--- src/rtl/dna_gate_pkg.sv ---
// Shared types and constants for the DNA-gated AXI-Stream path.
package dna_gate_pkg;

  // Gate state; the same encoding is presented on the status port.
  typedef enum logic [1:0] {
    GS_WAIT = 2'b00,
    GS_PASS = 2'b01,
    GS_FAIL = 2'b10
  } gate_state_t;

  // dna_check needs about 60 cycles to settle, so shorter timeouts would fail good parts.
  localparam int TIMEOUT_MIN = 64;

endpackage

--- src/rtl/axis_reg_slice.sv ---
// One-entry AXI-Stream register slice used while the gate is in PASS.
// Ready is combinational from downstream ready so a full slice still
// sustains one beat per cycle when the consumer keeps up.
module axis_reg_slice #(
  parameter int DATA_W = 64,
  parameter int KEEP_W = 8
) (
  input  logic              clk,
  input  logic              rst_n,
  input  logic              i_en,
  input  logic [DATA_W-1:0] i_s_tdata,
  input  logic [KEEP_W-1:0] i_s_tkeep,
  input  logic              i_s_tlast,
  input  logic              i_s_tvalid,
  output logic              o_s_tready,
  output logic [DATA_W-1:0] o_m_tdata,
  output logic [KEEP_W-1:0] o_m_tkeep,
  output logic              o_m_tlast,
  output logic              o_m_tvalid,
  input  logic              i_m_tready
);

  logic [DATA_W-1:0] r_data;
  logic [KEEP_W-1:0] r_keep;
  logic              r_last;
  logic              r_valid;
  logic              w_push;

  assign o_s_tready = ~r_valid | i_m_tready;
  assign w_push     = i_en & i_s_tvalid & o_s_tready;

  // Occupancy: push wins over pop so a simultaneous pop/push keeps valid high.
  always_ff @(posedge clk) begin
    if (!rst_n) begin
      r_valid <= 1'b0;
    end else if (!i_en) begin
      r_valid <= 1'b0;
    end else if (w_push) begin
      r_valid <= 1'b1;
    end else if (i_m_tready) begin
      r_valid <= 1'b0;
    end
  end

  // Payload only moves on a push, so it is held stable while stalled.
  always_ff @(posedge clk) begin
    if (w_push) begin
      r_data <= i_s_tdata;
      r_keep <= i_s_tkeep;
      r_last <= i_s_tlast;
    end
  end

  assign o_m_tdata  = r_data;
  assign o_m_tkeep  = r_keep;
  assign o_m_tlast  = r_last;
  assign o_m_tvalid = r_valid;

endmodule

--- src/rtl/dna_stream_gate.sv ---
// Gates the PCIe RX TLP stream on the DNA verdict: holds traffic off while
// waiting, forwards it through a register slice on PASS, sinks it on FAIL.
//
// state   | meaning
// --------+-------------------------------------------------------------
// GS_WAIT | verdict unknown; upstream backpressured, timer counting
// GS_PASS | match seen; stream forwarded through the register slice
// GS_FAIL | timeout without match; beats accepted and discarded
//
// PASS and FAIL are sticky until rst_n.
module dna_stream_gate
  import dna_gate_pkg::*;
#(
  parameter int TIMEOUT_CYCLES = 256,
  parameter int DATA_W         = 64,
  parameter int KEEP_W         = DATA_W / 8,
  parameter int CNT_W          = 16
) (
  input  logic              clk,
  input  logic              rst_n,
  input  logic              dna_match,
  input  logic [DATA_W-1:0] s_axis_tdata,
  input  logic [KEEP_W-1:0] s_axis_tkeep,
  input  logic              s_axis_tlast,
  input  logic              s_axis_tvalid,
  output logic              s_axis_tready,
  output logic [DATA_W-1:0] m_axis_tdata,
  output logic [KEEP_W-1:0] m_axis_tkeep,
  output logic              m_axis_tlast,
  output logic              m_axis_tvalid,
  input  logic              m_axis_tready,
  output logic [1:0]        status,
  output logic [CNT_W-1:0]  dropped_pkts
);

  localparam int TMR_W = $clog2(TIMEOUT_CYCLES);

  if (TIMEOUT_CYCLES < TIMEOUT_MIN) begin : g_bad_timeout
    $error("dna_stream_gate: TIMEOUT_CYCLES (%0d) must be >= %0d", TIMEOUT_CYCLES, TIMEOUT_MIN);
  end

  gate_state_t      r_state;
  logic [TMR_W-1:0] r_timer;
  logic [CNT_W-1:0] r_dropped;
  logic             w_timeout;
  logic             w_drop_eop;
  logic             w_pass;
  logic             w_slice_ready;

  assign w_timeout  = (r_timer == TMR_W'(TIMEOUT_CYCLES - 1));
  assign w_pass     = (r_state == GS_PASS);
  assign w_drop_eop = (r_state == GS_FAIL) & s_axis_tvalid & s_axis_tlast;

  // Verdict FSM and WAIT timer; a match in the timeout cycle still wins.
  always_ff @(posedge clk) begin
    if (!rst_n) begin
      r_state <= GS_WAIT;
      r_timer <= '0;
    end else if (r_state == GS_WAIT) begin
      r_timer <= r_timer + TMR_W'(1);
      if (dna_match) begin
        r_state <= GS_PASS;
      end else if (w_timeout) begin
        r_state <= GS_FAIL;
      end
    end
  end

  // Count discarded packets by their last beat; saturate instead of wrapping.
  always_ff @(posedge clk) begin
    if (!rst_n) begin
      r_dropped <= '0;
    end else if (w_drop_eop && (r_dropped != {CNT_W{1'b1}})) begin
      r_dropped <= r_dropped + CNT_W'(1);
    end
  end

  // Upstream ready: stalled in WAIT, slice-driven in PASS, always open in FAIL.
  always_comb begin
    s_axis_tready = 1'b0;
    case (r_state)
      GS_PASS: s_axis_tready = w_slice_ready;
      GS_FAIL: s_axis_tready = 1'b1;
      default: s_axis_tready = 1'b0;
    endcase
  end

  // The slice is disabled outside PASS, which keeps m_axis_tvalid low there.
  axis_reg_slice #(
    .DATA_W(DATA_W),
    .KEEP_W(KEEP_W)
  ) u_slice (
    .clk        (clk),
    .rst_n      (rst_n),
    .i_en       (w_pass),
    .i_s_tdata  (s_axis_tdata),
    .i_s_tkeep  (s_axis_tkeep),
    .i_s_tlast  (s_axis_tlast),
    .i_s_tvalid (s_axis_tvalid),
    .o_s_tready (w_slice_ready),
    .o_m_tdata  (m_axis_tdata),
    .o_m_tkeep  (m_axis_tkeep),
    .o_m_tlast  (m_axis_tlast),
    .o_m_tvalid (m_axis_tvalid),
    .i_m_tready (m_axis_tready)
  );

  assign status       = r_state;
  assign dropped_pkts = r_dropped;

endmodule

--- config.mk ---
export PLATFORM = asap7
export DESIGN_NAME = dna_stream_gate
export DESIGN_NICKNAME = d
export VERILOG_FILES = /design/src/rtl/dna_gate_pkg.sv /design/src/rtl/axis_reg_slice.sv /design/src/rtl/dna_stream_gate.sv
export SDC_FILE = /design/constraint.sdc
export NUM_CORES = 1
export LEC_CHECK = 0
export BUFFER_PORTS_ARGS = -buffer_cell BUFx2_ASAP7_75t_R
export CAP_MARGIN = 20
export CORE_MARGIN = 2
export CORE_UTILIZATION = 50
export CORNER = TC
export DETAILED_ROUTE_END_ITERATION = 12
export PLACE_DENSITY = 0.81
export SLEW_MARGIN = 20
export SYNTH_ARGS = -nofsm -noshare
export SYNTH_HDL_FRONTEND = slang
export SYNTH_SLANG_ARGS = --single-unit
--- constraint.sdc ---
# times in ps, capacitances in fF
create_clock -name clk -period 335 [get_ports clk]
set_clock_uncertainty 20 [all_clocks]
set_input_delay 67 -clock clk [delete_from_list [all_inputs] [get_ports clk]]
set_output_delay 67 -clock clk [all_outputs]
set_load 10 [all_outputs]
# Word level (Yosys, flattened, before mapping)

Index checks and enable logic that the tools add are counted.

Multiplexer cells: 5
Bitwise logic cells: 6
Equality and inequality tests: 4
Reduce and logical (&&, ||, !) cells: 6
Add/subtract/negate cells: 2

Operators with widths:

| kind                    | count |
|---|---|
| $add A16 B1 Y16 const B | 1 |
| $ne A16 B16 Y1 const B  | 1 |
| $add A8 B1 Y8 const B   | 1 |
| $eq A8 B8 Y1 const B    | 1 |
| $and A1 B1 Y1           | 4 |
| $mux W2                 | 2 |
| $reduce_and A2 Y1       | 2 |
| $reduce_bool A2 Y1      | 2 |
| $eq A2 B1 Y1 const B    | 1 |
| $eq A2 B2 Y1 const B    | 1 |
| $logic_not A2 Y1        | 1 |
| $mux W1                 | 2 |
| $pmux W1 S2             | 1 |
| $logic_and A1 B1 Y1     | 1 |
| $not A1 Y1              | 1 |
| $or A1 B1 Y1            | 1 |

Register bits: 100
Input port bits: 78

# Depth between registers and ports, before layout

Gate-level depths: netlist (run 1).

Depth after elaboration: 4
Depth in mapped cells: 6
Mapped depth without buffers: 5

# By module

Synthesis (run 1) repeated with hierarchy kept, for this count alone.

Cell total of the unflattened synthesis: 452
Area, all modules: 59.909 sq um

By module, submodules not included:

| module          | sequential area each (sq um) | times used | area each (sq um) | cells an instance |
|---|---|---|---|---|
| axis_reg_slice  | 21.578                       | 1          | 42.020            | 314 |
| dna_stream_gate | 7.582                        | 1          | 17.890            | 138 |

# Worst setup path before layout (run 1)

OpenSTA, ideal clock, no wires.

Path kind: flip-flop to output port
From: register r_state[0], in the netlist status[0]
To: output port s_axis_tready
Slack: -1.9 ps
Stages on the path, launching flop included: 5
Arrival: 249.9 ps
Required time: 248.0 ps
Cell sequence: DFFHQNx1 -> INVx2 -> OA211x2 -> BUFx2 -> AO21x1

Longest elaborated chain between the ends: 2
Elaborated cells between the ends (all ways): 3

Ends and longest elaborated chain:

| item                                                | line                  | text |
|---|---|---|
| start: declaration                                  | dna_stream_gate.sv:42 | `gate_state_t r_state;` |
| start signal: assignment                            | dna_stream_gate.sv:57 | `r_state <= GS_WAIT;` |
| start signal: assignment                            | dna_stream_gate.sv:62 | `r_state <= GS_PASS;` |
| start signal: assignment                            | dna_stream_gate.sv:64 | `r_state <= GS_FAIL;` |
| $eq A2 B2 Y1 / $eq A2 B1 Y1 (equally long branches) | dna_stream_gate.sv:81 | `case (r_state)` |
| $pmux W1 S2 (*)                                     | dna_stream_gate.sv:81 |  |
| end: declaration                                    | dna_stream_gate.sv:26 | `output logic s_axis_tready,` |

Mark *: on every way between the ends. The rest lies on a longest branch, timed or not.

# Worst setup path in the final report (run 1)

Ends and elaborated chain as after synthesis.

==> key figures, run 1 <==
Worst setup path
  • CP Cell Sequence: INVx2 > OA211x2 > AO21x2 > BUFx6f
  • Crit path largest cell delay: 74 ps
  • Critical Path Fanout Max: 5
  • Crit path depth: 4
  • Worst Setup Start Kind: flip-flop
  • Critical Path AT: 242 ps
  • Worst Reg-to-Reg Cells: 6
  • Crit Path Class: flip-flop to output port
  • CP required: about 250 ps
  • Delay-heaviest family, CP: flip-flops
  • R2R Setup Slk: ~25 ps
  • CP Buf/Inv Count: 2
  • Crit. End Element: output port
  • Crit-path slowest cell: DFFHQNx2

Synth
  • Seq/Total Area, Yosys: 0.5040
  • #FFs+latches synth: 100
  • Syn_nets: 540
  • Synthesized area: 57.85 um2
  • Post-Synthesis Cells: ~460
  • YS warnings: 1
  • Average cell area after synthesis: 0.1252 um2
  • Synth cell types: 26

Finish
  • Share of layout cells above drive strength 1: 0.3687
  • ANT cells: 0
  • Final Cell Area: 74.29 um2
  • Area of the multi-input gates: roughly 22 um2
  • Register area: 29.19 um2
  • Layout area overhead: 28.40%
  • Layout fillers: 583
  • Non-Filler Instances: 710
  • Final #Nets: 705

Route
  • Routed M2 length: 538 um
  • Vias per cell: 6.517
  • Routed M4 length: 181 um
  • Via count: 4,627
  • WL per Instance: 2.041 um
  • Pre-antenna DRT Iters: 4
  • Post-route ant nets: 0
  • Post-route DRC: 0
  • Initial DRC count: 122
  • Highest routed layer: M5
  • WL final: ~1400 um
  • M3 routed WL: 598 um

Clock network
  • Skew-Pair Late Insertion Delay: 65 ps
  • CTS H-Tree Depth: 3
  • CTS tree: done
  • CTS sink count: 100
  • CTS Buf Count: 9
  • Clock Path Buffers: 2
  • Clock slew at reported path FFs: ~30 ps
  • CTS root buf: BUFx4

STA
  • Max Fclk: 3044 MHz
  • RSZ-0062 raised after global routing: yes
  • Worst setup margin: 6.463 ps
  • Final Max Slew Viols: 0
  • Final Hold Fails: 0
  • Final period util: 0.9807
  • Slew HR: 0.5160
  • WHS: 5.163 ps
  • Min Tclk post-route: 328.5 ps
  • Least-Margin Pin Slew: 154.9 ps
  • Final setup violation count: 0

Global route
  • Vias in the first global route: around 4,300
  • Largest net degree at the start of global routing: 74
  • Total Routing Usage GR: 0.07802
  • First-pass GRT wire length: 2191 um
  • Global route overflow: 0

Floorplanning
  • Full die area: 217.7 um2
  • I/O Pins: about 170
  • Initial Util: 0.5139
  • Chip width: ~15 um
  • # rows: 39
  • Die Span Y: 14.76 um
  • Core Region: 112.6 um2

Hold path
  • WHS Path Cells: 3
  • HP Class: input port to flip-flop

Placement
  • Post-Place Worst Slack: 31.15 ps
  • Dpl hpwl: 1106 um
  • Gpl congestion: approximately 0.56
  • Cells after DPL: between 600 and 700
  • PortBufs: 170
  • Placed standard-cell area: between 70 and 80 um2

Run
  • Max-Cap Viols: 0

Power and ir drop
  • Max IR drop VDD: 7.688 mV
  • PwrDens: approximately 15,000 mW/mm2
  • Final Power: 1.106 mW
  • Pleak: 65.43 nW

Status
  • Status: finished clean
## path summary, 6_finish.rpt
| check | startpoint | end |
|---|---|---|
| max | status[0] | s_axis_tready |
| max reg2reg | status[1] | r_timer[6] |
| min reg2reg | u_slice.o_m_tdata[36] | u_slice.o_m_tdata[36] |
| min | dna_match | status[1] |
## registers in the layout, indices dropped and copies added (netlist names)
signal and flops:
u_slice.o_m_tdata 64, dropped_pkts 16, r_timer 8, u_slice.o_m_tkeep 8, status 2, u_slice.o_m_tlast 1
u_slice.o_m_tvalid 1
## synth_stat cells
cell type  count  share of area
XNOR2x1        1         0.0030
AND3x1        83           0.13
NAND2x2        1         0.0025
BUFx2         26          0.033
AOI21x1        1         0.0020
DFFHQNx1     100           0.50
NOR2x1         2         0.0030
OAI21x1        7          0.014
OR3x2          1         0.0018
AO21x1        78           0.12
AND2x2         9          0.014
AND4x1         2         0.0035
AND5x1         1         0.0020
XOR2x2         3         0.0083
INVx2          1         0.0010
OR3x1         12          0.018
OR2x2          6         0.0091
INVx1         94          0.071
BUFx6f         1         0.0025
OR5x1          2         0.0040
NOR3x1         2         0.0055
NAND2x1        8          0.012
XNOR2x2        4          0.011
OA211x2        5          0.010
OA21x2         3         0.0053
OR4x1          9          0.016
## metrics by stage
stage | util | TNS [ps]
after detailed placement | 0.6313 | 0
after CTS | 0.6584 | -1.201
after global placement | 0.6313 | 0
after floorplan | - | 0
final | 0.6598 | 0
after global routing | 0.6598 | -1.410
## per-layer routing
| layer | vias to the layer above | track usage |
|---|---|---|
| M3 | 344 | 0.1406 |
| M7 | - | 0 |
| M4 | 103 | 0.03120 |
| M2 | 2357 | 0.1714 |
| M6 | 0 | 0 |
| M1 | 1823 | - |
| M5 | 0 | 0.04171 |
## worst register-to-register path, stage delays in order, from the launching register on
cell	delay (ps)
DFFHQNx2	62
BUFx3	27
NAND2x2	14
OR3x2	47
OR5x1	67
XOR2x2	42
AND2x2	19
## logic make-up (layout without fill, tap and decap cells)
kind of cell | after synthesis | count (layout) | share of synthesized area
AOI/OAI and AO/OA | 94 | 94 | 0.1494
xor gates and xnor gates | 8 | 8 | 0.02243
buffers and inverters | 122 | 292 | 0.1074
DFF | 100 | 100 | 0.5040
and+or+nand+nor | 138 | 138 | 0.2167
## power breakdown
group	switching, mW	internal (mW)	total (mW)	leakage (nW)
Sequential	0.0156	0.432	0.447	22.8
Combinational	0.274	0.108	0.382	38.8
Clock	0.119	0.158	0.276	3.82
## area by class of cell
cell class,instances,share of cell area
tap,78,0.03062
sequential,100,0.3929
clock inverter,2,0.001963
clock buffer,14,0.03435
multi-input combinational,240,0.3028
inverter,95,0.05613
timing repair buffer,181,0.1812
## cells in the final DEF, fill, tap and decap left out, types with 6 or more instances in the layout
master	n
BUFx2	171
DFFHQNx1	98
INVx1	94
AND3x1	83
AO21x1	77
OR3x1	12
AND2x2	9
OR4x1	9
BUFx4	9
NAND2x1	8
BUFx3	8
OAI21x1	7
OR2x2	6
## what timing repair did
item,in CTS,in global routing
hold endpoints to repair,0,2
pin swaps,1,1
endpoints found under the setup margin,1,1
setup buffers,3,0
hold buffers,0,2
gates resized for setup,4,1
(Power assumes the default switching activity.)
==> inputs of run 2 (changes only) <==
--- a/config.mk
+++ b/config.mk
@@ -8,10 +8,10 @@
 export BUFFER_PORTS_ARGS = -buffer_cell BUFx2_ASAP7_75t_R
 export CAP_MARGIN = 20
 export CORE_MARGIN = 2
-export CORE_UTILIZATION = 50
+export CORE_UTILIZATION = 45
 export CORNER = TC
 export DETAILED_ROUTE_END_ITERATION = 12
-export PLACE_DENSITY = 0.81
+export PLACE_DENSITY = 0.77
 export SLEW_MARGIN = 20
 export SYNTH_ARGS = -nofsm -noshare
 export SYNTH_HDL_FRONTEND = slang
==> constraint.sdc (replaced) <==
# times in ps, capacitances in fF
create_clock -name clk -period 281 [get_ports clk]
set_clock_uncertainty 20 [all_clocks]
set_input_delay 56.2 -clock clk [delete_from_list [all_inputs] [get_ports clk]]
set_output_delay 56.2 -clock clk [all_outputs]
set_load 10 [all_outputs]
==> run 2 against run 1 <==
The flow now finishes with violations (setup timing). Sequential share of layout area shrank 3.7 points. Setup slack got worse by 42 ps. Total power rose by 13%. First-iteration DRC count is 48% higher. Register-to-register slack got worse by 37 ps. Worst hold slack better by 0.82 ps. Clock-buffer cell count is 2 lower. Routed wire length is 12% higher. Utilization fell by 0.34 points. Sequential cell count unchanged. Global-route usage grew 0.28 points. Critical path type unchanged. Largest power group unchanged.
==> key figures, run 2 (synthesis gave the netlist of run 1 again) <==
Status
  • Status: finished, violations left
  • Failing checks: setup timing

Worst setup path
  • CP required: 205 ps (-43 ps)
  • Crit Path Class: flip-flop to output port
  • Critical Path Fanout Max: 3 (-2)
  • Worst Setup Start Kind: flip-flop
  • Crit. End Element: output port
  • Critical Path AT: 240 ps (about the same)

Placement
  • Cells after DPL: 713 (+3.5%)
  • Post-Place Worst Slack: -4.672 ps (-35.82 ps)
  • Dpl hpwl: 1153 um (+4.3%)
  • PortBufs: 170 (unchanged)
  • Placed standard-cell area: 73.19 um2 (+3.0%)
  • Gpl congestion: 0.5400 (-3.3%)

Power and ir drop
  • PwrDens: 15,300 mW/mm2 (+2.8%)
  • Max IR drop VDD: 13.24 mV (+72%)
  • Final Power: 1.255 mW (+13%)
  • Pleak: 76.03 nW (+16%)

Finish
  • Final #Nets: 803 (+14%)
  • ANT cells: 0 (unchanged)
  • Layout fillers: 596 (+2.2%)
  • Non-Filler Instances: 812 (+14%)
  • Final Cell Area: 82.01 um2 (+10%)
  • Most common cell after layout, fill and taps aside: BUFx2
  • Most frequent cells in the layout: BUFx2 (232), DFFHQNx1 (99), INVx1 (93), AND3x1 (83), AO21x1 (77)
  • Share of layout cells above drive strength 1: 0.4548 (+0.08612)
  • Largest register FFs: 64 (unchanged)
  • Layout area overhead: 41.76%

Clock network
  • CTS sink count: 100 (unchanged)
  • Clock slew at reported path FFs: 30 ps (about the same)
  • CTS root buf: BUFx4
  • Skew-Pair Late Insertion Delay: 67 ps (about the same)
  • CTS Buf Count: 9 (unchanged)
  • CTS tree: done
  • CTS H-Tree Depth: 3 (unchanged)
  • Clock Path Buffers: 2 (unchanged)

Route
  • WL final: 1617 um (+12%)
  • M3 routed WL: 696 um (+16%)
  • Routed M2 length: 583 um (+8.4%)
  • Post-route ant nets: 0 (unchanged)
  • Initial DRC count: 181 (+48%)
  • WL per Instance: 1.991 um (-2.4%)
  • Vias per cell: 6.206 (-4.8%)
  • Routed M4 length: 217 um (+20%)
  • Via count: 5,039 (+8.9%)
  • Pre-antenna DRT Iters: 4 (unchanged)
  • Post-route DRC: 0 (unchanged)

Global route
  • Global route overflow: 0 (unchanged)
  • Vias in the first global route: 4,844 (+12%)
  • Total Routing Usage GR: 0.08085 (+0.002830)
  • Largest net degree at the start of global routing: 70 (-5.4%)
  • First-pass GRT wire length: 2440 um (+11%)

STA
  • Final Max Slew Viols: 0 (unchanged)
  • Setup TNS: -78.93 ps (-78.93 ps)
  • RSZ-0062 raised after global routing: yes
  • Final Hold Fails: 0 (unchanged)
  • Max Fclk: between 3000 and 4000 MHz
  • Final setup violation count: 7 (+7)
  • Worst setup margin: -35.31 ps (-41.77 ps)
  • Min Tclk post-route: 316.3 ps
  • Slew HR: 0.7107 (+0.1947)
  • Final period util: 1.126
  • Least-Margin Pin Slew: 92.57 ps (-62.32 ps)

Floorplanning
  • I/O Pins: 171 (unchanged)
  • Chip width: 15.34 um (+3.9%)
  • Full die area: 235.3 um2 (+8.0%)
  • Die Span Y: 15.34 um (+3.9%)
  • Initial Util: 0.4631 (-0.05079)
  • Core Region: 124.9 um2 (+11%)
  • # rows: 41 (+5.1%)

Run
  • Max-Cap Viols: 0 (unchanged)

Hold path
  • HP Class: input port to flip-flop
[run 2: cell count changes in the layout (fill, tap and decap cells not counted), sizes merged]
| cell | change |
|---|---|
| BUF | +96 |
| INV | +2 |
[run 2: final timing paths]
| check | endpoint | startpoint | depth (start not counted) | slack [ps] |
|---|---|---|---|---|
| setup reg to reg | status[1] | status[0] | 6 | -11 |
| hold reg to reg | u_slice.o_m_tkeep[2] | u_slice.o_m_tkeep[2] | 2 | 44 |
| hold / removal | u_slice.o_m_tdata[60] | s_axis_tdata[60] | 3 | 6 |
| setup / recovery | s_axis_tready | status[0] | 4 | -35 |
[run 2: area by class of cell]
class | instances | area, um2 | area share
clock inverters | 4 | 0.3645 | 0.004444
multi-input cells | 240 | 22.56 | 0.2750
inverters | 95 | 4.243 | 0.05173
well taps | 82 | 2.391 | 0.02916
repair buffers | 279 | 21.93 | 0.2674
clock buffers | 12 | 1.356 | 0.01653
flip-flops and latches | 100 | 29.17 | 0.3557
[run 2: repair_timing]
action | 4_1_cts | 5_1_grt
pin swaps | 13 | 4
setup buffers | 4 | 4
gates cloned | 0 | 1
hold buffers | 73 | 1
hold endpoints to repair | 73 | 1
setup endpoints to repair | 10 | 96
resized for setup | 11 | 21
[run 2: layer usage]
layer / global-route usage / up-vias / share of wire
M4: 0.03539 / 93 / 0.13
M5: 0.03886 / 0 / 0.074
M6: 0 / 0 / 0
M2: 0.1737 / 2547 / 0.36
M7: 0 / - / 0
M3: 0.1504 / 380 / 0.43
M1: - / 2019 / -
[run 2: critical path, stage by stage, from the launching register on]
cell	delay, ps
DFFHQNx2	72
INVx5	11
OA211x2	39
AO21x2	28
BUFx6f	23
[run 2: power breakdown]
group	internal, mW	switching [mW]
clock network	0.0936	0.144
logic	0.147	0.337
registers	0.515	0.0186
[run 2: metrics by stage]
stage / hold WS [ps] / util
3_3_place_gp: 44.93 / 0.5858
6_report: 5.986 / 0.6564
2_1_floorplan: 38.05 / -
4_1_cts: 2.929 / 0.6471
3_5_place_dp: 44.97 / 0.5858
5_1_grt: 0.6109 / 0.6564
==> inputs of run 3 (changes only) <==
--- a/config.mk
+++ b/config.mk
@@ -8,11 +8,13 @@
 export BUFFER_PORTS_ARGS = -buffer_cell BUFx2_ASAP7_75t_R
 export CAP_MARGIN = 20
 export CORE_MARGIN = 2
-export CORE_UTILIZATION = 45
+export CORE_UTILIZATION = 46
 export CORNER = TC
 export DETAILED_ROUTE_END_ITERATION = 12
-export PLACE_DENSITY = 0.77
+export PLACE_DENSITY = 0.78
 export SLEW_MARGIN = 20
 export SYNTH_ARGS = -nofsm -noshare
 export SYNTH_HDL_FRONTEND = slang
+export SYNTH_HIERARCHICAL = 1
+export SYNTH_MINIMUM_KEEP_SIZE = 0
 export SYNTH_SLANG_ARGS = --single-unit
==> run 3 against run 2 <==
The flow still finishes with violations (setup timing). Non-clock buffer count shrank 1. Sequential power grew 4.9%. Utilization rose by 0.23 points. Combinational power up 3%. Critical path depth is the same. Worst hold slack got worse by 0.71 ps.
==> key figures, run 3 <==
Route
  • WL per Instance: 1.802 um (-9.5%)
  • Vias per cell: 5.706 (-8.1%)
  • Initial DRC count: 103 (-43%)
  • Pre-antenna DRT Iters: 4 (unchanged)
  • Post-route ant nets: 0 (unchanged)
  • Post-route DRC: 0 (unchanged)
  • WL final: 1458 um (-9.8%)
  • Via count: 4,616 (-8.4%)

Finish
  • Layout area overhead: 38.04%
  • Final #Nets: 800 (-0.37%)
  • Most frequent cells in the layout: BUFx2 (237), DFFHQNx1 (100), INVx1 (93), NOR2x1 (77), AO21x2 (67)
  • ANT cells: 0 (unchanged)
  • Most common cell after layout, fill and taps aside: BUFx2
  • Largest register FFs: 64 (unchanged)
  • Share of layout cells above drive strength 1: 0.5392 (+0.08441)

Global route
  • Vias in the first global route: 4,513 (-6.8%)
  • First-pass GRT wire length: 2280 um (-6.6%)
  • Total Routing Usage GR: 0.07389 (-0.006964)
  • Largest net degree at the start of global routing: 51 (-27%)
  • Global route overflow: 0 (unchanged)

Hold path
  • WHS Path Cells: 3 (unchanged)
  • Hold Startpoint: s_axis_tdata[58]
  • HP Class: input port to flip-flop
  • Hold-critical path endpoint: u_slice/o_m_tdata[58]

STA
  • Setup TNS: -33.21 ps (+45.72 ps)
  • Final period util: 1.098 (-0.02750)
  • Max Fclk: 3241 MHz (+2.5%)
  • RSZ-0062 raised after global routing: yes
  • Least-Margin Pin Slew: 66.96 ps (-25.61 ps)
  • Final setup violation count: 3 (-4)
  • Slew HR: 0.7907 (+0.08004)
  • Worst setup margin: -27.58 ps (+7.729 ps)
  • Final Max Slew Viols: 0 (unchanged)
  • Final Hold Fails: 0 (unchanged)
  • Min Tclk post-route: 308.6 ps (-7.728 ps)

Power and ir drop
  • Pleak: 75.38 nW (-0.85%)
  • Cell internal pwr: 832.8 uW (+10%)
  • Psw: 504.5 uW (+0.92%)
  • Final Power: 1.337 mW (+6.6%)
  • PwrDens: 16,170 mW/mm2 (+5.7%)
  • Clock Power Share: 0.210 (+0.020)
  • Combinational power share: 0.372 (-0.013)
  • Part of the power in registers: 0.418 (-0.007)
  • Max IR drop VDD: 5.904 mV (-55%)
  • Net Sw Frac: 0.3772 (-0.02121)

Floorplanning
  • # rows: 41 (unchanged)
  • Initial Util: 0.4772 (+0.01417)
  • Full die area: 237.5 um2 (+0.97%)
  • Chip width: 15.41 um (+0.48%)
  • I/O Pins: 171 (unchanged)
  • Die Span Y: 15.41 um (+0.48%)
  • Core Region: 125.5 um2 (+0.48%)

Synth
  • Top post-synthesis cells by count: DFFHQNx1 (100), INVx1 (96), NOR2x1 (77), AO21x2 (67)
  • Synthesized area: 59.91 um2 (+3.6%)
  • Top cells by area, synth: DFFHQNx1 (49%), AO21x2 (11%), NOR2x1 (11%), INVx1 (7.0%), BUFx12f (3.5%)
  • YS warnings: 33 (+32)
  • Top cell type's share of synthesized area: 0.4867 (-0.01730)
  • Most used DFF post-synth: DFFHQNx1
  • Average cell area after synthesis: 0.1325 um2 (+5.8%)
  • Post-synthesis async set-or-reset flop share: 0 (unchanged)
  • #FFs+latches synth: 100 (unchanged)
  • Post-Synthesis Cells: 452 (-2.2%)
  • Synth cell types: 29 (+12%)
  • Count leader, synth: DFFHQNx1
  • Post-synth top area cell: DFFHQNx1
  • Syn_nets: 530 (-1.9%)
  • Seq/Total Area, Yosys: 0.4867 (-0.01730)

Clock network
  • CTS tree: done
  • Clock Path Buffers: 2 (unchanged)
  • CTS sink count: 100 (unchanged)
  • CTS root buf: BUFx4
  • CTS Buf Count: 9 (unchanged)
  • CTS H-Tree Depth: 3 (unchanged)
  • Skew-Pair Late Insertion Delay: 65 ps (-2 ps)
  • Clock slew at reported path FFs: 28 ps (-2 ps)

Worst setup path
  • R2R Setup Slk: -4 ps (+7 ps)
  • Worst Reg-to-Reg Cells: 5 (-1)
  • Critical Path AT: 232 ps (-8 ps)
  • Reg-to-Reg Start: dropped_pkts[10]
  • CP required: 205 ps (about the same)
  • Critical Path Fanout Max: 3 (unchanged)
  • Worst Setup SP: status[0]
  • Worst Setup Start Kind: flip-flop
  • RR Endpoint: dropped_pkts[1]
  • Crit Path Class: flip-flop to output port
  • Crit. End Element: output port

Run
  • Max-Cap Viols: 0 (unchanged)

Status
  • Status: finished, violations left
  • Failing checks: setup timing

Placement
  • PortBufs: 170 (unchanged)
  • Dpl hpwl: 1091 um (-5.3%)
  • Gpl congestion: 0.5501 (+1.9%)
## run 3: cell count changes in the layout (fill, tap and decap cells not counted), moves of 3 or more
| cell | change |
|---|---|
| OAI21x1 | +3 |
| BUFx2 | +5 |
| NOR2x1 | +75 |
| AOI21x1 | +5 |
| BUFx4f | -4 |
| AO21x1 | -68 |
| OA21x2 | -3 |
| AND3x1 | -74 |
| AO21x2 | +66 |
## run 3: through the flow
step | utilization | hold WS, ps | std cells | area, um2 | setup WS [ps]
after detailed placement | 0.5907 | 40.13 | 713 | 74.15 | -7.366
final | 0.6588 | 5.280 | 809 | 82.70 | -27.58
after floorplan | - | 34.68 | 452 | 60.01 | -35.31
after CTS | 0.6547 | 2.646 | 807 | 82.19 | -30.27
after global routing | 0.6588 | 0.2631 | 809 | 82.70 | -36.51
after global placement | 0.5907 | 40.60 | 713 | 74.15 | -3.751
## run 3: worst max-delay path by stage
stage / endpoint / slack (ps)
final: s_axis_tready / -28
after global routing: s_axis_tready / -37
after floorplan: dropped_pkts[6] / -35
after CTS: s_axis_tready / -30
after detailed placement: dropped_pkts[14] / -7
after global placement: dropped_pkts[14] / -4
## run 3: kinds of logic after synthesis
group / count (synthesis) / synth area share
xor gates and xnor gates: 6 / 0.01631
and+or+nand+nor: 134 / 0.2022
buffers and inverters: 115 / 0.1266
DFF: 100 / 0.4867
AOI/OAI and AO/OA: 97 / 0.1682
## run 3: power groups by stage
stage | sequential [mW] | combinational, mW | clock [mW]
after global routing | 0.563 | 0.514 | 0.297
after CTS | 0.559 | 0.499 | 0.286
after floorplan | 0.572 | 0.383 | 0
after global placement | 0.575 | 0.477 | 0
final | 0.559 | 0.498 | 0.281
after detailed placement | 0.576 | 0.479 | 0
## run 3: area by class of cell
cell class,count,area (um2)
clock buffer,15,2.114
clock inverter,1,0.07290
fill,593,42.84
inverter,96,4.257
multi-input combinational,237,23.23
sequential,100,29.16
tap,82,2.391
timing repair buffer,278,21.48
## run 3: what timing repair did
action                     CTS  global route
pin swaps                    5             4
gates resized for setup      5            13
setup endpoints to repair   10            22
hold endpoints to repair    79             0
hold buffers                74             0
setup buffers                4             2
## run 3: critical path, cell delays in order, from the launching register on
cell	delay (ps)
DFFHQNx1	69
BUFx3	28
AND2x2	20
AO21x1	25
BUFx6f	24
## run 3: per-layer routing
metal  wire length, um  GRT usage
M4                 161    0.03707
M7                   0          0
M3                 629     0.1318
M6                   0          0
M2                 570     0.1595
M5                  97    0.03677
